==> config.mk <==
export PLATFORM = asap7
export DESIGN_NAME = mem_port_arbiter
export DESIGN_NICKNAME = d
export VERILOG_FILES = /design/src/rtl/mem_arb_pkg.sv /design/src/rtl/mem_arb_pick.sv /design/src/rtl/mem_port_arbiter.sv
export SDC_FILE = /design/constraint.sdc
export NUM_CORES = 1
export LEC_CHECK = 0
export ABC_AREA = 1
export ABC_CLOCK_PERIOD_IN_PS = 300
export BUFFER_PORTS_ARGS = -buffer_cell BUFx2_ASAP7_75t_R
export CAP_MARGIN = 20
export CORE_MARGIN = 1.5
export CORE_UTILIZATION = 23
export CORNER = TC
export DETAILED_ROUTE_END_ITERATION = 16
export HOLD_SLACK_MARGIN = 6.0
export PLACE_DENSITY = 0.52
export SETUP_SLACK_MARGIN = 5.0
export SKIP_LAST_GASP = 1
export SLEW_MARGIN = 10
export SYNTH_ARGS = -nofsm -noshare
export SYNTH_HDL_FRONTEND = slang
export SYNTH_SLANG_ARGS = --single-unit
==> constraint.sdc <==
# times in ps, capacitances in fF
create_clock -name clk -period 300 [get_ports clk]
set_input_delay 45 -clock clk [delete_from_list [all_inputs] [get_ports clk]]
set_output_delay 45 -clock clk [all_outputs]
set_load 3 [all_outputs]
==> src/rtl/mem_arb_pkg.sv <==
// Shared types for the two-port main-memory arbiter: FSM states and port ids.
package mem_arb_pkg;

    typedef enum logic [1:0] {
        ARB_IDLE,
        ARB_RD_WAIT,
        ARB_RESP
    } arb_state_t;

    typedef logic arb_port_t;

    localparam arb_port_t PORT_CPU = 1'b0;
    localparam arb_port_t PORT_LD  = 1'b1;

endpackage

==> src/rtl/mem_arb_pick.sv <==
// Combinational winner select between the CPU port and the loader port.
// i_ld_prio tells which side takes a conflict (starvation hit or round-robin turn).
module mem_arb_pick
    import mem_arb_pkg::*;
(
    input  logic [1:0] i_valid,
    input  logic       i_ld_prio,
    output logic [1:0] o_grant,
    output arb_port_t  o_winner
);

    always_comb begin
        // NOTE: every output gets a default first so no path leaves it unassigned (no latch).
        o_winner = PORT_CPU;
        o_grant  = '0;
        if (i_valid[PORT_LD] && (!i_valid[PORT_CPU] || i_ld_prio)) begin
            o_winner = PORT_LD;
        end
        o_grant[o_winner] = i_valid[o_winner];
    end

endmodule

==> src/rtl/mem_port_arbiter.sv <==
// Shares a single-port memory between the CPU (port 0) and the loader (port 1).
// Build option MEM_ARB_ROUND_ROBIN_EN: round-robin arbitration instead of CPU priority + starvation guard.
module mem_port_arbiter
    import mem_arb_pkg::*;
#(
    parameter int ADDR_W     = 16,
    parameter int DATA_W     = 8,
    parameter int RD_LAT     = 1,
    parameter int STARVE_MAX = 4
) (
    input  logic              clk,
    input  logic              rst,

    input  logic              rq0_valid,
    input  logic              rq0_we,
    input  logic [ADDR_W-1:0] rq0_addr,
    input  logic [DATA_W-1:0] rq0_wdata,
    output logic              rq0_ready,
    output logic              rq0_rvalid,

    input  logic              rq1_valid,
    input  logic              rq1_we,
    input  logic [ADDR_W-1:0] rq1_addr,
    input  logic [DATA_W-1:0] rq1_wdata,
    output logic              rq1_ready,
    output logic              rq1_rvalid,

    output logic [DATA_W-1:0] rdata,

    output logic              mem_re,
    output logic              mem_we,
    output logic [ADDR_W-1:0] mem_addr,
    output logic [DATA_W-1:0] mem_wdata,
    input  logic [DATA_W-1:0] mem_rdata
);

    localparam int LAT_W = (RD_LAT > 1) ? $clog2(RD_LAT) : 1;
    // RD_WAIT covers cycles T+1 .. T+RD_LAT-1 after the accept, so it ends at count RD_LAT-2.
    localparam logic [LAT_W-1:0] LAT_LAST = LAT_W'((RD_LAT > 1) ? RD_LAT - 2 : 0);

    arb_state_t       r_state;
    arb_port_t        r_owner;
    logic [LAT_W-1:0] r_lat;

    logic             w_in_idle;
    logic [1:0]       w_req;
    logic [1:0]       w_grant;
    arb_port_t        w_winner;
    logic             w_accept;
    logic             w_win_we;
    logic             w_ld_prio;

    assign w_in_idle = (r_state == ARB_IDLE);
    assign w_req     = {rq1_valid, rq0_valid} & {2{w_in_idle}};

    mem_arb_pick u_pick (
        .i_valid   (w_req),
        .i_ld_prio (w_ld_prio),
        .o_grant   (w_grant),
        .o_winner  (w_winner)
    );

    assign w_accept  = |w_grant;
    assign w_win_we  = (w_winner == PORT_LD) ? rq1_we : rq0_we;

    assign rq0_ready = w_grant[PORT_CPU];
    assign rq1_ready = w_grant[PORT_LD];
    assign mem_we    = w_accept & w_win_we;
    assign mem_re    = w_accept & ~w_win_we;

    always_comb begin
        mem_addr  = '0;
        mem_wdata = '0;
        if (w_accept) begin
            if (w_winner == PORT_LD) begin
                mem_addr  = rq1_addr;
                mem_wdata = rq1_wdata;
            end else begin
                mem_addr  = rq0_addr;
                mem_wdata = rq0_wdata;
            end
        end
    end

    assign rdata      = (r_state == ARB_RESP) ? mem_rdata : '0;
    assign rq0_rvalid = (r_state == ARB_RESP) && (r_owner == PORT_CPU);
    assign rq1_rvalid = (r_state == ARB_RESP) && (r_owner == PORT_LD);

    always_ff @(posedge clk or posedge rst) begin
        if (rst) begin
            r_state <= ARB_IDLE;
            r_lat   <= '0;
            r_owner <= PORT_CPU;
        end else begin
            // NOTE: state registers use non-blocking assignments so every flop samples pre-edge values.
            case (r_state)
                ARB_IDLE: begin
                    if (mem_re) begin
                        r_owner <= w_winner;
                        r_lat   <= '0;
                        r_state <= (RD_LAT == 1) ? ARB_RESP : ARB_RD_WAIT;
                    end
                end
                ARB_RD_WAIT: begin
                    r_lat <= r_lat + LAT_W'(1);
                    if (r_lat == LAT_LAST) begin
                        r_state <= ARB_RESP;
                    end
                end
                ARB_RESP: begin
                    r_state <= ARB_IDLE;
                end
                default: begin
                    r_state <= ARB_IDLE;
                end
            endcase
        end
    end

`ifdef MEM_ARB_ROUND_ROBIN_EN
    // Pointer starts at the loader so the CPU takes the first conflict.
    arb_port_t r_last_grant;

    always_ff @(posedge clk or posedge rst) begin
        if (rst) begin
            r_last_grant <= PORT_LD;
        end else if (w_accept) begin
            r_last_grant <= w_winner;
        end
    end

    assign w_ld_prio = (r_last_grant == PORT_CPU);
`else
    localparam int               STV_W   = $clog2(STARVE_MAX + 1);
    localparam logic [STV_W-1:0] STV_LIM = STV_W'(STARVE_MAX);

    logic [STV_W-1:0] r_starve;

    // Counts consecutive IDLE cycles the loader asked and lost; frozen while a read is in flight.
    always_ff @(posedge clk or posedge rst) begin
        if (rst) begin
            r_starve <= '0;
        end else if (w_in_idle) begin
            if (!rq1_valid || rq1_ready) begin
                r_starve <= '0;
            end else if (r_starve != STV_LIM) begin
                r_starve <= r_starve + STV_W'(1);
            end
        end
    end

    assign w_ld_prio = (r_starve == STV_LIM);
`endif

endmodule
* Word-level counts from Yosys, hierarchy flattened
Index checks and enable logic that the tools add are counted.
** Storage, ports and cells
- Register bits :: 7
- Bits of input ports :: 62
- Output and inout port bits :: 38
- Word-level logic and storage cells :: 54
** Cells by class
- $add $sub $neg :: 2
- $lt $le $gt $ge :: 2
- Eq/ne operators :: 6
- Muxes and demuxes :: 18
- Bitwise gates (word level) :: 6
- Reductions and logical operators :: 16
** Operator list (number)
- $mux W16 :: 2
- $mux W8 :: 3
- $reduce_and A2 Y1 :: 4
- $mux W1 :: 6
- $mux W3 :: 2
- $and A2 B2 Y2 :: 2
- $logic_and A1 B1 Y1 :: 4
- $mux W2 :: 2
- $ne A2 B2 Y1 const B :: 2
- $pmux W2 S2 :: 1
- $reduce_bool A2 Y1 :: 2
- $add A3 B1 Y3 const B :: 1
- $eq A3 B3 Y1 const B :: 1
- $ne A3 B3 Y1 const B :: 1
- $and A1 B1 Y1 :: 2
- $eq A2 B1 Y1 const B :: 1
- $eq A2 B2 Y1 const B :: 1
- $logic_not A1 Y1 :: 2
- $logic_not A2 Y1 :: 1
- $logic_or A1 B1 Y1 :: 2
- $lt A1 B2 Y1 const B :: 1
- $not A1 Y1 :: 2
- $pmux W1 S2 :: 1
- $reduce_or A2 Y1 :: 1
- other kinds (3) :: 3

* Longest topological paths before layout
Gate-level depths: netlist of run 1.
- Word-level depth :: 15
- Depth in mapped cells :: 7
- Depth with buffers taken out :: 5

* By module
Synthesis of run 1 repeated with hierarchy kept, for this count alone.
** Second synthesis, totals
- Cell total of the unflattened synthesis :: 126
- Area, all modules :: 13.632 µm²
** By module, submodules not included
- mem_port_arbiter :: instances 1, cells each 120, area each 13.166 µm², seq. area each 1.895 µm²
- mem_arb_pick :: instances 1, cells each 6, area each 0.467 µm², seq. area each 0.000 µm²

* Worst setup path before layout of run 1
No wires, ideal clock.
- Path type :: register to output
- From :: register r_starve[1]
- To :: output mem_addr[13]
- Arrival time :: 221.0 ps
- Required time :: 255.0 ps
- Path slack :: 34.0 ps
- Stages on the path, launching flop included :: 7
- Buffers on the path :: 2
- Cell sequence :: DFFASRHQNx1 > AND2x2 > AOI21x1 > NOR2x2 > BUFx6f > BUFx12f > OA21x2
** Between the ends
- Cells in the longest elaborated chain, start to end :: 11
- Elaborated cells between the ends (all ways) :: 15
- Classes of those cells :: order compare: 2; eq/ne: 1; mux: 7; bitwise: 1; reduce/logical: 4
** RTL lines
- start, declared :: RTL line mem_port_arbiter.sv:137 : logic [STV_W-1:0] r_starve;
- start signal, assigned :: RTL line mem_port_arbiter.sv:147 : r_starve <= r_starve + STV_W'(1);
- $eq A3 B3 Y1 * :: RTL line mem_port_arbiter.sv:152 : assign w_ld_prio = (r_starve == STV_LIM);
- $logic_or A1 B1 Y1 * :: RTL line mem_arb_pick.sv:16 : if (i_valid[PORT_LD] && (!i_valid[PORT_CPU] || i_ld_prio)) begin
- $logic_and A1 B1 Y1 * :: RTL line mem_arb_pick.sv:16
- $mux W1 * :: RTL line mem_arb_pick.sv:16
- $lt A1 B2 Y1 (implied by the code) / $ge A1 B1 Y1 (equally long branches) :: RTL line mem_arb_pick.sv:19 : o_grant[o_winner] = i_valid[o_winner];
- $logic_and A1 B1 Y1 (implied by the code) :: RTL line mem_arb_pick.sv:19
- $mux W1 (implied by the code) :: RTL line mem_arb_pick.sv:19
- $demux W1 S1 :: RTL line mem_arb_pick.sv:19
- $and A2 B2 Y2 (no line) *
- net rq1_ready :: RTL line mem_port_arbiter.sv:25 : output logic rq1_ready,
- $reduce_or A2 Y1 * :: RTL line mem_port_arbiter.sv:63 : assign w_accept = |w_grant;
- $mux W16 * :: RTL line mem_port_arbiter.sv:74 : if (w_accept) begin
- end, declared :: RTL line mem_port_arbiter.sv:32 : output logic [ADDR_W-1:0] mem_addr,
The timed path passes the listed nets; every way through them passes the cells marked *. The select of a mux whose other input is x is not followed.

* Worst setup path in the final report of run 1
- From :: register r_state[1]
- To :: output mem_addr[2]
** Between the ends
- Cells in the longest elaborated chain, start to end :: 13
- Elaborated cells between the ends (all ways) :: 17
- Classes of those cells :: order compare: 2; mux: 7; bitwise: 2; reduce/logical: 6
** RTL lines
- start, declared :: RTL line mem_port_arbiter.sv:41 : arb_state_t r_state;
- start signal, assigned :: RTL line mem_port_arbiter.sv:101 : r_state <= (RD_LAT == 1) ? ARB_RESP : ARB_RD_WAIT;
- $logic_not A2 Y1 * :: RTL line mem_port_arbiter.sv:53 : assign w_in_idle = (r_state == ARB_IDLE);
- $and A2 B2 Y2 * :: RTL line mem_port_arbiter.sv:54 : assign w_req = {rq1_valid, rq0_valid} & {2{w_in_idle}};
- $logic_not A1 Y1 :: RTL line mem_arb_pick.sv:16
- $logic_or A1 B1 Y1 :: RTL line mem_arb_pick.sv:16
- $logic_and A1 B1 Y1 :: RTL line mem_arb_pick.sv:16
- $mux W1 :: RTL line mem_arb_pick.sv:16
- $lt A1 B2 Y1 (implied by the code) / $ge A1 B1 Y1 (equally long branches) :: RTL line mem_arb_pick.sv:19
- $logic_and A1 B1 Y1 (implied by the code) :: RTL line mem_arb_pick.sv:19
- $mux W1 (implied by the code) :: RTL line mem_arb_pick.sv:19
- $demux W1 S1 :: RTL line mem_arb_pick.sv:19
- $and A2 B2 Y2 (no line)
- $reduce_or A2 Y1 :: RTL line mem_port_arbiter.sv:63
- $mux W16 * :: RTL line mem_port_arbiter.sv:74
Mark *: on every way between the ends. The rest lies on a longest branch, timed or not. The select of a mux whose other input is x is not followed.

==> results_tabular.tex, run 1 <==
\begin{tabular}{lr}
\hline
Metric & Value \\
\hline
\multicolumn{2}{l}{\textbf{Routing}} \\
Total number of vias & 1532 \\
Post-detailed-route wirelength per cell & 1.543 um \\
Final ANT Viol Nets & 0 \\
Routed wl M4 & 94 um \\
Wire length after detailed routing & 486 um \\
Wire length on M2 & 160 um \\
Initial DRT Pass Iterations & 4 \\
DRC violations left & 0 \\
M3 Wirelength & 186 um \\
Vias per Instance & 4.863 \\
First-iteration detailed-routing DRC count & 15 \\
\multicolumn{2}{l}{\textbf{Floorplanning}} \\
Floorplan Core Area & 57.97 um2 \\
Starting Density & 23.64\% \\
Io pins & 100 \\
Floorplan die width & 10.72 um \\
Site Rows & 28 \\
Area enclosed by the die boundary & 114.9 um2 \\
Die Y & 10.72 um \\
\multicolumn{2}{l}{\textbf{Run status}} \\
Run status & finished with violations \\
Failing checks & setup timing \\
\multicolumn{2}{l}{\textbf{Place}} \\
Input/output buffers & 99 \\
RePlAce Congestion & 0.5288 \\
Half-perimeter wire length after detailed placement & 396.1 um \\
\multicolumn{2}{l}{\textbf{Clocking}} \\
CTS tree & built \\
Number of hold-repair buffers added at the cts stage & 0 \\
\# H-tree levels & 1 \\
Number of buffers inserted during clock tree synthesis & 3 \\
Insertion delay to the later sink of the worst-skew pair & 36 ps \\
Clock transition at the register clock pins on the worst setup and hold paths after CTS & 13 ps \\
Max Root-Sink Buffers & 2 \\
CTS Root Cell & BUFx2\_ASAP7\_75t\_R \\
Clk sink count & 5 \\
\multicolumn{2}{l}{\textbf{Global routing}} \\
Pin count of the biggest net entering global routing & 28 \\
Vias in the first global route & 1504 \\
Remaining global-route overflow & 0 \\
Total global routing track utilization & 4.899\% \\
First-pass GRT wire length & 709 um \\
\multicolumn{2}{l}{\textbf{Logic synthesis}} \\
Portion of the post-synthesis area used by sequential elements & 13.83\% \\
Most numerous cell types in the synthesized netlist & INVx1\_ASAP7\_75t\_R, AOI21x1\_ASAP7\_75t\_R, OA21x2\_ASAP7\_75t\_R \\
Post-synthesis register bit count & 5 \\
Avg Synthesized Cell Area & 0.09789 um2 \\
Share of the synthesized area in the top cell type & 22.98\% \\
Cell with the most instances after synthesis & INVx1\_ASAP7\_75t\_R \\
Primary flip-flop cell chosen by synthesis mapping & DFFASRHQNx1\_ASAP7\_75t\_R \\
Synth Cell Area & 13.71 um2 \\
Share of flip-flops with an asynchronous set or reset & 100.0\% \\
Cell accounting for the most synthesized area & AOI21x1\_ASAP7\_75t\_R \\
Dominant cells by area after synthesis & AOI21x1\_ASAP7\_75t\_R, OA21x2\_ASAP7\_75t\_R, DFFASRHQNx1\_ASAP7\_75t\_R \\
Count of cell types in the netlist & 22 \\
Cells after Synth & 140 \\
Warning count from the yosys run & 1 \\
\multicolumn{2}{l}{\textbf{STA}} \\
Smallest setup slack after layout & -6.654 ps \\
Period utilisation layout & 102.2\% \\
Worst hold margin & 16.15 ps \\
Slew at the pin closest to its max-slew limit & 73.50 ps \\
Setup repair after global routing missed its margin & true \\
Post-route setup TNS & -101.3 ps \\
Worst slew margin & 77.03\% \\
Number of hold violations in the final report & 0 \\
Tmin final & 306.7 ps \\
Final-report setup violation count & 22 \\
Final slew viol count & 0 \\
Worst clock skew on the final layout & 2.198 ps \\
Fmax achieved & 3261 MHz \\
\multicolumn{2}{l}{\textbf{Layout}} \\
Relative area change from synthesis to final layout & 88.51\% \\
Final design utilization & 44.57\% \\
Ratio of cells with drive above 1 in the final layout & 61.00\% \\
Post-layout net count & 322 \\
Diodes inserted & 0 \\
\multicolumn{2}{l}{\textbf{Setup path}} \\
Kind of critical path & reg -> out \\
Setup crit start kind & flip-flop \\
Data required time at the worst endpoint & 255 ps \\
Critical path arrival & 262 ps \\
Critical Path End Type & output pin \\
Largest fanout on the critical path & 6 \\
Slack of the worst reg-to-reg path & 65 ps \\
\multicolumn{2}{l}{\textbf{Pwr}} \\
Switching Power & 0.08873 mW \\
Part of the power in the clock network & 10.1\% \\
Cell internal pwr & 0.1229 mW \\
Power density over the cells & 8191 mW/mm2 \\
Worst ir drop on vdd & 1579 uV \\
Relative contribution of sequential cells to total power & 12.6\% \\
Leakage power of the design & 23.35 nW \\
Gate power share & 77.3\% \\
Fraction of power spent switching nets & 41.93\% \\
\multicolumn{2}{l}{\textbf{Worst hold path}} \\
Hold/Removal Path Class & in -> async \\
\multicolumn{2}{l}{\textbf{Run}} \\
Total of max-cap violations & 0 \\
\hline
\end{tabular}
-- critical path, stage by stage, from the launching register on --
cell	delay [ps]
DFFASRHQNx1_ASAP7_75t_R	67
AND2x4_ASAP7_75t_R	28
INVx2_ASAP7_75t_R	11
NOR2x2_ASAP7_75t_R	17
BUFx4_ASAP7_75t_R	38
AOI21x1_ASAP7_75t_R	15
OA21x2_ASAP7_75t_R	24
BUFx2_ASAP7_75t_R	22
-- worst paths after layout --
path,startpoint,endpoint,depth (start not counted)
setup / recovery,r_state[1]$_DFFE_PP0P_,mem_addr[2],7
hold / removal,rst,r_state[1]$_DFFE_PP0P_,2
setup reg to reg,r_state[1]$_DFFE_PP0P_,r_starve[2]$_DFFE_PP0P_,6
hold reg to reg,r_owner$_DFFE_PP0P_,r_owner$_DFFE_PP0P_,1
max in group asynchronous,rst,r_starve[1]$_DFFE_PP0P_,2
min in group clk,rq0_we,r_state[1]$_DFFE_PP0P_,5
-- area by class of cell --
type | instances | area [um2]
Clock buffer | 4 | 0.2916
Fill cell | 341 | 32.13
Inverter | 42 | 1.852
Multi-Input combinational cell | 82 | 8.865
Sequential cell | 5 | 1.895
Tap cell | 56 | 1.633
Tie cell | 5 | 0.2187
Timing Repair Buffer | 121 | 11.08
-- power by group through the flow --
stage,Sequential (mW),Combinational (mW),Clock (mW)
3_5_place_dp,0.0269,0.138,0
3_3_place_gp,0.0269,0.138,0
4_1_cts,0.0267,0.152,0.0215
6_report,0.0267,0.163,0.0215
2_1_floorplan,0.0289,0.0945,0
5_1_grt,0.0269,0.171,0.0228
-- cells by family (layout without fill, tap and decap cells) --
kind of cell,count (synthesis),count (layout),share of synthesized area (%)
AO/OA/AOI/OAI,58,58,46.49
buffers and inverters,52,167,21.60
XOR/XNOR,2,2,2.340
other,1,5,0.3191
flip-flops,5,5,13.83
AND/OR/NAND/NOR,22,22,15.43
-- layout by cell type (no fill, tap or decap), types with 2 or more instances in the layout --
cell type	count
BUFx3_ASAP7_75t_R	14
NAND2x1_ASAP7_75t_R	3
AOI21x1_ASAP7_75t_R	27
BUFx12f_ASAP7_75t_R	2
OAI21x1_ASAP7_75t_R	4
TIEHIx1_ASAP7_75t_R	5
BUFx2_ASAP7_75t_R	85
DFFASRHQNx1_ASAP7_75t_R	5
BUFx4f_ASAP7_75t_R	2
INVx1_ASAP7_75t_R	41
OA21x2_ASAP7_75t_R	25
BUFx6f_ASAP7_75t_R	20
NOR2x1_ASAP7_75t_R	14
-- flip-flops by register name, summed over array words and instances (netlist names) --
register / cells
r_state: 1
r_starve: 3
r_owner: 1
-- metrics by stage --
step	area, um2	setup WS, ps	power (mW)	cells
floorplan	13.88	33.96	0.1234	144
global placement	22.50	18.31	0.1649	297
detailed placement	22.50	17.13	0.1648	297
CTS	24.16	-3.653	0.1999	308
global route	25.84	-16.14	0.2205	315
finish	25.84	-6.654	0.2116	315
-- routing by layer --
layer / share of wire, % / GRT usage [%] / up-vias
M7: 0 / 0 / -
M6: 0 / 0 / 0
M5: 9.1 / 2.525 / 0
M4: 19 / 5.667 / 49
M3: 38 / 7.819 / 123
M2: 33 / 8.591 / 701
M1: - / - / 659
-- timing repair --
action,CTS,global route
pin swaps,3,12
gates cloned,2,1
resized for setup,21,26
endpoints found under the setup margin,26,26
setup buffers,5,10
Power figures use the tool's default switching activity.
==> run 2, diff against run 1 <==
- CORE_ASPECT_RATIO: default -> 0.7
- CORE_UTILIZATION: 23 -> 39
- MAX_ROUTING_LAYER: default -> M5
- PLACE_DENSITY: 0.52 -> 0.8
==> run 2 against run 1 <==
Net effect:
- the run still ends with setup timing unresolved
- clock power about the same
- final area down 10%
- register-to-register slack better by 12 ps
- cell count down 8.9%
- critical path type unchanged
- largest cell class unchanged
==> results_tabular.tex, run 2 (synthesized netlist as in run 1, its figures left out) <==
\begin{tabular}{lr}
\hline
Metric & Value \\
\hline
\multicolumn{2}{l}{\textbf{Run status}} \\
Run status & finished with violations \\
Failing checks & setup timing \\
\multicolumn{2}{l}{\textbf{Layout}} \\
Layout fillers & 204 (-40\%) \\
Final design utilization & 72.08\% (+28 points) \\
Most frequent cells in the layout & BUFx2\_ASAP7\_75t\_R, INVx1\_ASAP7\_75t\_R, AOI21x1\_ASAP7\_75t\_R \\
Final non-filler cell area & 23.23 um2 (-10\%) \\
Most common library cell in the layout ignoring fill and taps & BUFx2\_ASAP7\_75t\_R \\
Max FFs per register & 3 (unchanged) \\
Ratio of cells with drive above 1 in the final layout & 59.68\% (-1.3 points) \\
Register name with the most flops & r\_starve \\
Top flop regs & r\_starve x3, r\_owner x1, r\_state x1 \\
Register Area & 1.895 um2 (unchanged) \\
Relative area change from synthesis to final layout & 69.47\% \\
Diodes inserted & 0 (unchanged) \\
Post-layout net count & 316 (-1.9\%) \\
Area of the multi-input gates & 8.806 um2 (-0.66\%) \\
\multicolumn{2}{l}{\textbf{STA}} \\
Worst slew margin & 82.63\% (+5.6 points) \\
Post-route setup TNS & -89.01 ps (+12.27 ps) \\
Worst clock skew on the final layout & 1.582 ps (-0.6166 ps) \\
Fmax achieved & 3278 MHz (+0.51\%) \\
Number of hold violations in the final report & 0 (unchanged) \\
Final-report setup violation count & 24 (+9.1\%) \\
Setup repair after global routing missed its margin & true \\
Slew at the pin closest to its max-slew limit & 55.57 ps (-17.93 ps) \\
Final slew viol count & 0 (unchanged) \\
Period utilisation layout & 101.7\% (-0.52 points) \\
Tmin final & 305.1 ps (-1.558 ps) \\
Smallest setup slack after layout & -5.095 ps (+1.558 ps) \\
\multicolumn{2}{l}{\textbf{Setup path}} \\
Setup crit start kind & flip-flop \\
Reg-to-Reg Start & r\_starve[1]\$\_DFFE\_PP0P\_ \\
Slack of the worst reg-to-reg path & 78 ps (+12 ps) \\
Slowest stage delay, CP & 61 ps (-7 ps) \\
Most common cell on crit path & AOI21x1\_ASAP7\_75t\_R \\
Critical Path End Type & output pin \\
Slowest stage cell on the critical path & DFFASRHQNx1\_ASAP7\_75t\_R \\
Launching instance or port of the critical path & r\_starve[0]\$\_DFFE\_PP0P\_ \\
Kind of critical path & reg -> out \\
Largest fanout on the critical path & 12 (+6) \\
FF-to-FF path depth & 7 (+1) \\
Endpoint of the worst register-to-register path & r\_owner\$\_DFFE\_PP0P\_ \\
Critical path arrival & 260 ps (-2 ps) \\
Data required time at the worst endpoint & 255 ps (about the same) \\
Cells traversed along the worst timing path & AND2x2 -> AOI21x1 -> NOR2x2 -> BUFx10 -> AOI21x1 -> OA21x2 -> BUFx2 \\
\multicolumn{2}{l}{\textbf{Pwr}} \\
Worst ir drop on vdd & 2630 uV (+67\%) \\
Leakage power of the design & 19.38 nW (-17\%) \\
Power density over the cells & 8486 mW/mm2 (+3.6\%) \\
\multicolumn{2}{l}{\textbf{Floorplanning}} \\
Io pins & 100 (unchanged) \\
Site Rows & 17 (-39\%) \\
Floorplan die width & 10.09 um (-5.9\%) \\
Die Y & 7.960 um (-26\%) \\
Floorplan Core Area & 32.22 um2 (-44\%) \\
Starting Density & 42.53\% (+19 points) \\
Area enclosed by the die boundary & 80.28 um2 (-30\%) \\
\multicolumn{2}{l}{\textbf{Global routing}} \\
GR Layer Usage M3 & 11.73\% (+3.9 points) \\
GR Util M2 & 13.32\% (+4.7 points) \\
Pin count of the biggest net entering global routing & 26 (-7.1\%) \\
Routing layer with the top usage in global route & M2 \\
Vias in the first global route & 1587 (+5.5\%) \\
First-pass GRT wire length & 697 um (-1.7\%) \\
Global-route M4 utilization & 3.823\% (-1.8 points) \\
Total global routing track utilization & 8.902\% (+4.0 points) \\
Remaining global-route overflow & 0 (unchanged) \\
\multicolumn{2}{l}{\textbf{Worst hold path}} \\
Hold/Removal Path Class & in -> async \\
\multicolumn{2}{l}{\textbf{Clocking}} \\
Number of buffers inserted during clock tree synthesis & 3 (unchanged) \\
Insertion delay to the later sink of the worst-skew pair & 36 ps (about the same) \\
CTS tree & built \\
\# H-tree levels & 1 (unchanged) \\
Max Root-Sink Buffers & 2 (unchanged) \\
CTS Root Cell & BUFx2\_ASAP7\_75t\_R \\
Clock transition at the register clock pins on the worst setup and hold paths after CTS & 12 ps (about the same) \\
Clk sink count & 5 (unchanged) \\
\multicolumn{2}{l}{\textbf{Routing}} \\
Wire length after detailed routing & 461 um (-5.1\%) \\
Total number of vias & 1560 (+1.8\%) \\
Final ANT Viol Nets & 0 (unchanged) \\
DRC violations left & 0 (unchanged) \\
Post-detailed-route wirelength per cell & 1.606 um (+4.1\%) \\
Initial DRT Pass Iterations & 2 (-2) \\
First-iteration detailed-routing DRC count & 15 (unchanged) \\
Vias per Instance & 5.436 (+12\%) \\
\multicolumn{2}{l}{\textbf{Place}} \\
Half-perimeter wire length after detailed placement & 393.4 um (-0.68\%) \\
Input/output buffers & 99 (unchanged) \\
Area post-placement & 21.74 um2 (-3.4\%) \\
RePlAce Congestion & 0.5800 (+9.7\%) \\
Post-placement setup slack & 13.63 ps (-3.498 ps) \\
\multicolumn{2}{l}{\textbf{Run}} \\
Total of max-cap violations & 0 (unchanged) \\
\hline
\end{tabular}
[run 2: changes by cell type in the layout (fill, tap and decap cells not counted), moves of 2 or more]
| cell | delta |
|---|---|
| BUFx2_ASAP7_75t_R | +18 |
| BUFx3_ASAP7_75t_R | -3 |
| BUFx6f_ASAP7_75t_R | -18 |
| BUFx4f_ASAP7_75t_R | -2 |
| BUFx12f_ASAP7_75t_R | -2 |
[run 2: worst max-delay path: cells and delay by family, from the launching register on]
family                 cells  cell delay [ps]
and+or+nand+nor            2               50
DFF                        1               61
buffers and inverters      2               55
AOI/OAI and AO/OA          3               55
[run 2: per-layer routing]
layer | routed length [um] | part of all wire, %
M6 | 0 | 0
M5 | 65 | 14
M2 | 164 | 36
M3 | 175 | 38
M4 | 55 | 12
M7 | 0 | 0
[run 2: final cells by class]
class | count | share of cell area [%]
clock buffers | 4 | 1.255
inverters | 42 | 7.972
multi-input cells | 82 | 37.92
flip-flops and latches | 5 | 8.161
well taps | 34 | 4.269
tie cells | 5 | 0.9416
repair buffers | 115 | 39.49
[run 2: worst max path at each step]
stage,endpoint
2_1_floorplan,mem_addr[13]
3_3_place_gp,mem_addr[0]
3_5_place_dp,mem_addr[15]
4_1_cts,mem_addr[3]
5_1_grt,mem_addr[13]
6_report,mem_addr[13]
[run 2: power breakdown]
| group | leakage, nW | internal [mW] | switching [mW] | total, mW |
|---|---|---|---|---|
| Combinational | 18.3 | 0.0754 | 0.0731 | 0.148 |
| Clock | 0.273 | 0.0133 | 0.00820 | 0.0215 |
| Sequential | 0.793 | 0.0232 | 0.00392 | 0.0271 |
[run 2: per-stage QoR]
step	instances	hold slack [ps]	total power [mW]
finish	287	15.84	0.1971
global route	287	15.58	0.2056
CTS	283	15.50	0.1914
detailed placement	273	54.84	0.1615
global placement	273	54.44	0.1607
floorplan	144	34.51	0.1234
[run 2: what timing repair did]
action / 4_1_cts / 5_1_grt
pin swaps: 2 / 2
setup buffers: 5 / 3
gates resized for setup: 2 / 1
endpoints found under the setup margin: 26 / 24
cloned: 1 / 1
hold buffers: 0 / 0
==> run 3, diff against run 2 <==
- CELL_PAD_IN_SITES_DETAIL_PLACEMENT: default -> 0
- CELL_PAD_IN_SITES_GLOBAL_PLACEMENT: default -> 2
- CORE_UTILIZATION: 39 -> 19
- TNS_END_PERCENT: default -> 10
==> run 3 against run 2 <==
Net effect:
- the run still ends with setup timing unresolved
- final area rose by 0.88%
- non-clock buffer count decreased by 3
- total power down 3.2%
- first-iteration DRC count grew 110%
- register-to-register slack worse by 11 ps
- critical path type unchanged
- largest cell class unchanged
==> results_tabular.tex, run 3 (synthesized netlist as in run 1, its figures left out) <==
\begin{tabular}{lr}
\hline
Metric & Value \\
\hline
\multicolumn{2}{l}{\textbf{Setup path}} \\
Critical path arrival & 259 ps (about the same) \\
Kind of critical path & reg -> out \\
CP Buf/Inv Count & 2 (unchanged) \\
Largest fanout on the critical path & 12 (unchanged) \\
Slowest stage delay, CP & 60 ps (about the same) \\
Dominant delay contributor by cell family on the critical path & flip-flops \\
Setup crit start kind & flip-flop \\
Most common cell on crit path & AOI21x1\_ASAP7\_75t\_R \\
Critical Path End Type & output pin \\
Cells traversed along the worst timing path & AND2x2 -> AOI21x1 -> NOR2x2 -> BUFx10 -> AOI21x1 -> OA21x2 -> BUFx2 \\
Slowest stage cell on the critical path & DFFASRHQNx1\_ASAP7\_75t\_R \\
Data required time at the worst endpoint & 255 ps (about the same) \\
\multicolumn{2}{l}{\textbf{Routing}} \\
Wire length after detailed routing & 498 um (+8.0\%) \\
First-iteration detailed-routing DRC count & 32 (+17) \\
M3 Wirelength & 165 um (-5.7\%) \\
DRC violations left & 0 (unchanged) \\
Post-detailed-route wirelength per cell & 1.660 um (+3.3\%) \\
Wire length on M2 & 217 um (+32\%) \\
Routed wl M4 & 56 um (+1.8\%) \\
Final ANT Viol Nets & 0 (unchanged) \\
Vias per Instance & 5.077 (-6.6\%) \\
Total number of vias & 1523 (-2.4\%) \\
Initial DRT Pass Iterations & 2 (unchanged) \\
\multicolumn{2}{l}{\textbf{STA}} \\
Worst clock skew on the final layout & 1.610 ps (+0.02822 ps) \\
Number of hold violations in the final report & 0 (unchanged) \\
Period utilisation layout & 101.2\% (-0.49 points) \\
Tmin final & 303.6 ps (-1.466 ps) \\
Smallest setup slack after layout & -3.629 ps (+1.466 ps) \\
Fmax achieved & 3293 MHz (+0.48\%) \\
Final-report setup violation count & 23 (-4.2\%) \\
Worst slew margin & 82.58\% (about the same) \\
Final slew viol count & 0 (unchanged) \\
Setup repair after global routing missed its margin & true \\
Slew at the pin closest to its max-slew limit & 55.74 ps (+0.1662 ps) \\
\multicolumn{2}{l}{\textbf{Global routing}} \\
Total global routing track utilization & 5.581\% (-3.3 points) \\
Pin count of the biggest net entering global routing & 26 (unchanged) \\
First-pass GRT wire length & 729 um (+4.6\%) \\
Vias in the first global route & 1413 (-11\%) \\
Remaining global-route overflow & 0 (unchanged) \\
\multicolumn{2}{l}{\textbf{Layout}} \\
Relative area change from synthesis to final layout & 70.96\% \\
Ratio of cells with drive above 1 in the final layout & 59.20\% (-0.48 points) \\
Most common library cell in the layout ignoring fill and taps & BUFx2\_ASAP7\_75t\_R \\
Diodes inserted & 0 (unchanged) \\
Top flop regs & r\_starve x3, r\_owner x1, r\_state x1 \\
Area of the multi-input gates & 8.806 um2 (unchanged) \\
Post-layout net count & 313 (-0.95\%) \\
Most frequent cells in the layout & BUFx2\_ASAP7\_75t\_R, INVx1\_ASAP7\_75t\_R, AOI21x1\_ASAP7\_75t\_R \\
Register Area & 1.895 um2 (unchanged) \\
Layout fillers & 363 (+78\%) \\
Register name with the most flops & r\_starve \\
Final non-filler cell area & 23.43 um2 (+0.88\%) \\
Max FFs per register & 3 (unchanged) \\
Final design utilization & 34.37\% (-38 points) \\
\multicolumn{2}{l}{\textbf{Floorplanning}} \\
Area enclosed by the die boundary & 132.9 um2 (+66\%) \\
Floorplan Core Area & 68.16 um2 (+110\%) \\
Die Y & 10.11 um (+27\%) \\
Io pins & 100 (unchanged) \\
Starting Density & 20.11\% (-22 points) \\
Floorplan die width & 13.15 um (+30\%) \\
Site Rows & 25 (+8) \\
\multicolumn{2}{l}{\textbf{Clocking}} \\
Clk sink count & 5 (unchanged) \\
Number of hold-repair buffers added at the cts stage & 0 (unchanged) \\
Max Root-Sink Buffers & 2 (unchanged) \\
Clock transition at the register clock pins on the worst setup and hold paths after CTS & 12 ps (about the same) \\
Number of buffers inserted during clock tree synthesis & 3 (unchanged) \\
CTS tree & built \\
Insertion delay to the later sink of the worst-skew pair & 35 ps (about the same) \\
\# H-tree levels & 1 (unchanged) \\
CTS Root Cell & BUFx2\_ASAP7\_75t\_R \\
\multicolumn{2}{l}{\textbf{Pwr}} \\
Part of the power in the clock network & 11.2\% (+0.3 points) \\
Leakage power of the design & 19.03 nW (-1.8\%) \\
Switching Power & 0.08357 mW (-1.9\%) \\
Worst ir drop on vdd & 1970 uV (-25\%) \\
Cell internal pwr & 0.1072 mW (-4.2\%) \\
Fraction of power spent switching nets & 43.80\% (+0.57 points) \\
Power density over the cells & 8143 mW/mm2 (-4.0\%) \\
Relative contribution of sequential cells to total power & 14.0\% (+0.2 points) \\
Gate power share & 74.8\% (-0.5 points) \\
\multicolumn{2}{l}{\textbf{Place}} \\
Input/output buffers & 99 (unchanged) \\
RePlAce Congestion & 0.5419 (-6.6\%) \\
Area post-placement & 22.23 um2 (+2.3\%) \\
Half-perimeter wire length after detailed placement & 412.3 um (+4.8\%) \\
\multicolumn{2}{l}{\textbf{Worst hold path}} \\
Hold/Removal Path Class & in -> async \\
\multicolumn{2}{l}{\textbf{Run}} \\
Total of max-cap violations & 0 (unchanged) \\
\multicolumn{2}{l}{\textbf{Run status}} \\
Failing checks & setup timing \\
Run status & finished with violations \\
\hline
\end{tabular}
==> run 3: power by group through the flow <==
stage	sequential [mW]	clock (mW)	combinational [mW]
2_1_floorplan	0.0289	0	0.0945
3_5_place_dp	0.0271	0	0.138
4_1_cts	0.0269	0.0217	0.142
5_1_grt	0.0271	0.0225	0.151
6_report	0.0268	0.0214	0.143
3_3_place_gp	0.0268	0	0.138
==> run 3: per-stage QoR <==
| step | hold slack, ps | worst slack, ps | instances | TNS, ps | total power [mW] |
|---|---|---|---|---|---|
| finish | 16.42 | -3.629 | 300 | -38.35 | 0.1908 |
| global route | 16.99 | -11.64 | 300 | -248.0 | 0.2002 |
| CTS | 17.26 | -3.484 | 297 | -42.06 | 0.1908 |
| detailed placement | 55.87 | 20.90 | 290 | 0 | 0.1646 |
| global placement | 54.70 | 21.59 | 290 | 0 | 0.1649 |
| floorplan | 34.51 | 33.96 | 144 | 0 | 0.1234 |
==> run 3: path summary, 6_finish.rpt <==
| path | slack [ps] | cells past startpoint | to | start |
|---|---|---|---|---|
| worst max-delay path | -4 | 7 | mem_wdata[7] | r_starve[1]$_DFFE_PP0P_ |
| worst min-delay path | 16 | 2 | r_starve[2]$_DFFE_PP0P_ | rst |
| worst max register to register | 67 | 6 | r_starve[2]$_DFFE_PP0P_ | r_state[1]$_DFFE_PP0P_ |
| worst min register to register | 61 | 1 | r_owner$_DFFE_PP0P_ | r_owner$_DFFE_PP0P_ |
| max in group asynchronous | 272 | 2 | r_state[1]$_DFFE_PP0P_ | rst |
| min in group clk | 38 | 4 | r_state[1]$_DFFE_PP0P_ | rq0_we |
==> run 3: area by class of cell <==
| type | instances | area share, % |
|---|---|---|
| tie | 5 | 0.9334 |
| sequential | 5 | 8.090 |
| clock buffer | 4 | 1.245 |
| inverter | 42 | 7.903 |
| timing repair buffer | 112 | 38.02 |
| multi-input combinational | 82 | 37.59 |
| tap | 50 | 6.223 |
==> run 3: what timing repair did <==
item	in CTS	in global routing
setup buffers	2	2
setup endpoints to repair	24	24
gates cloned	1	1
pin swaps	2	3
resized for setup	5	1
==> run 3: per-layer routing <==
layer / track usage, % / part of all wire [%] / vias up
M5: 3.206 / 12 / 0
M1: - / - / 641
M4: 2.453 / 11 / 51
M7: - / 0 / -
M6: - / 0 / 0
M2: 9.984 / 44 / 709
M3: 5.877 / 33 / 122
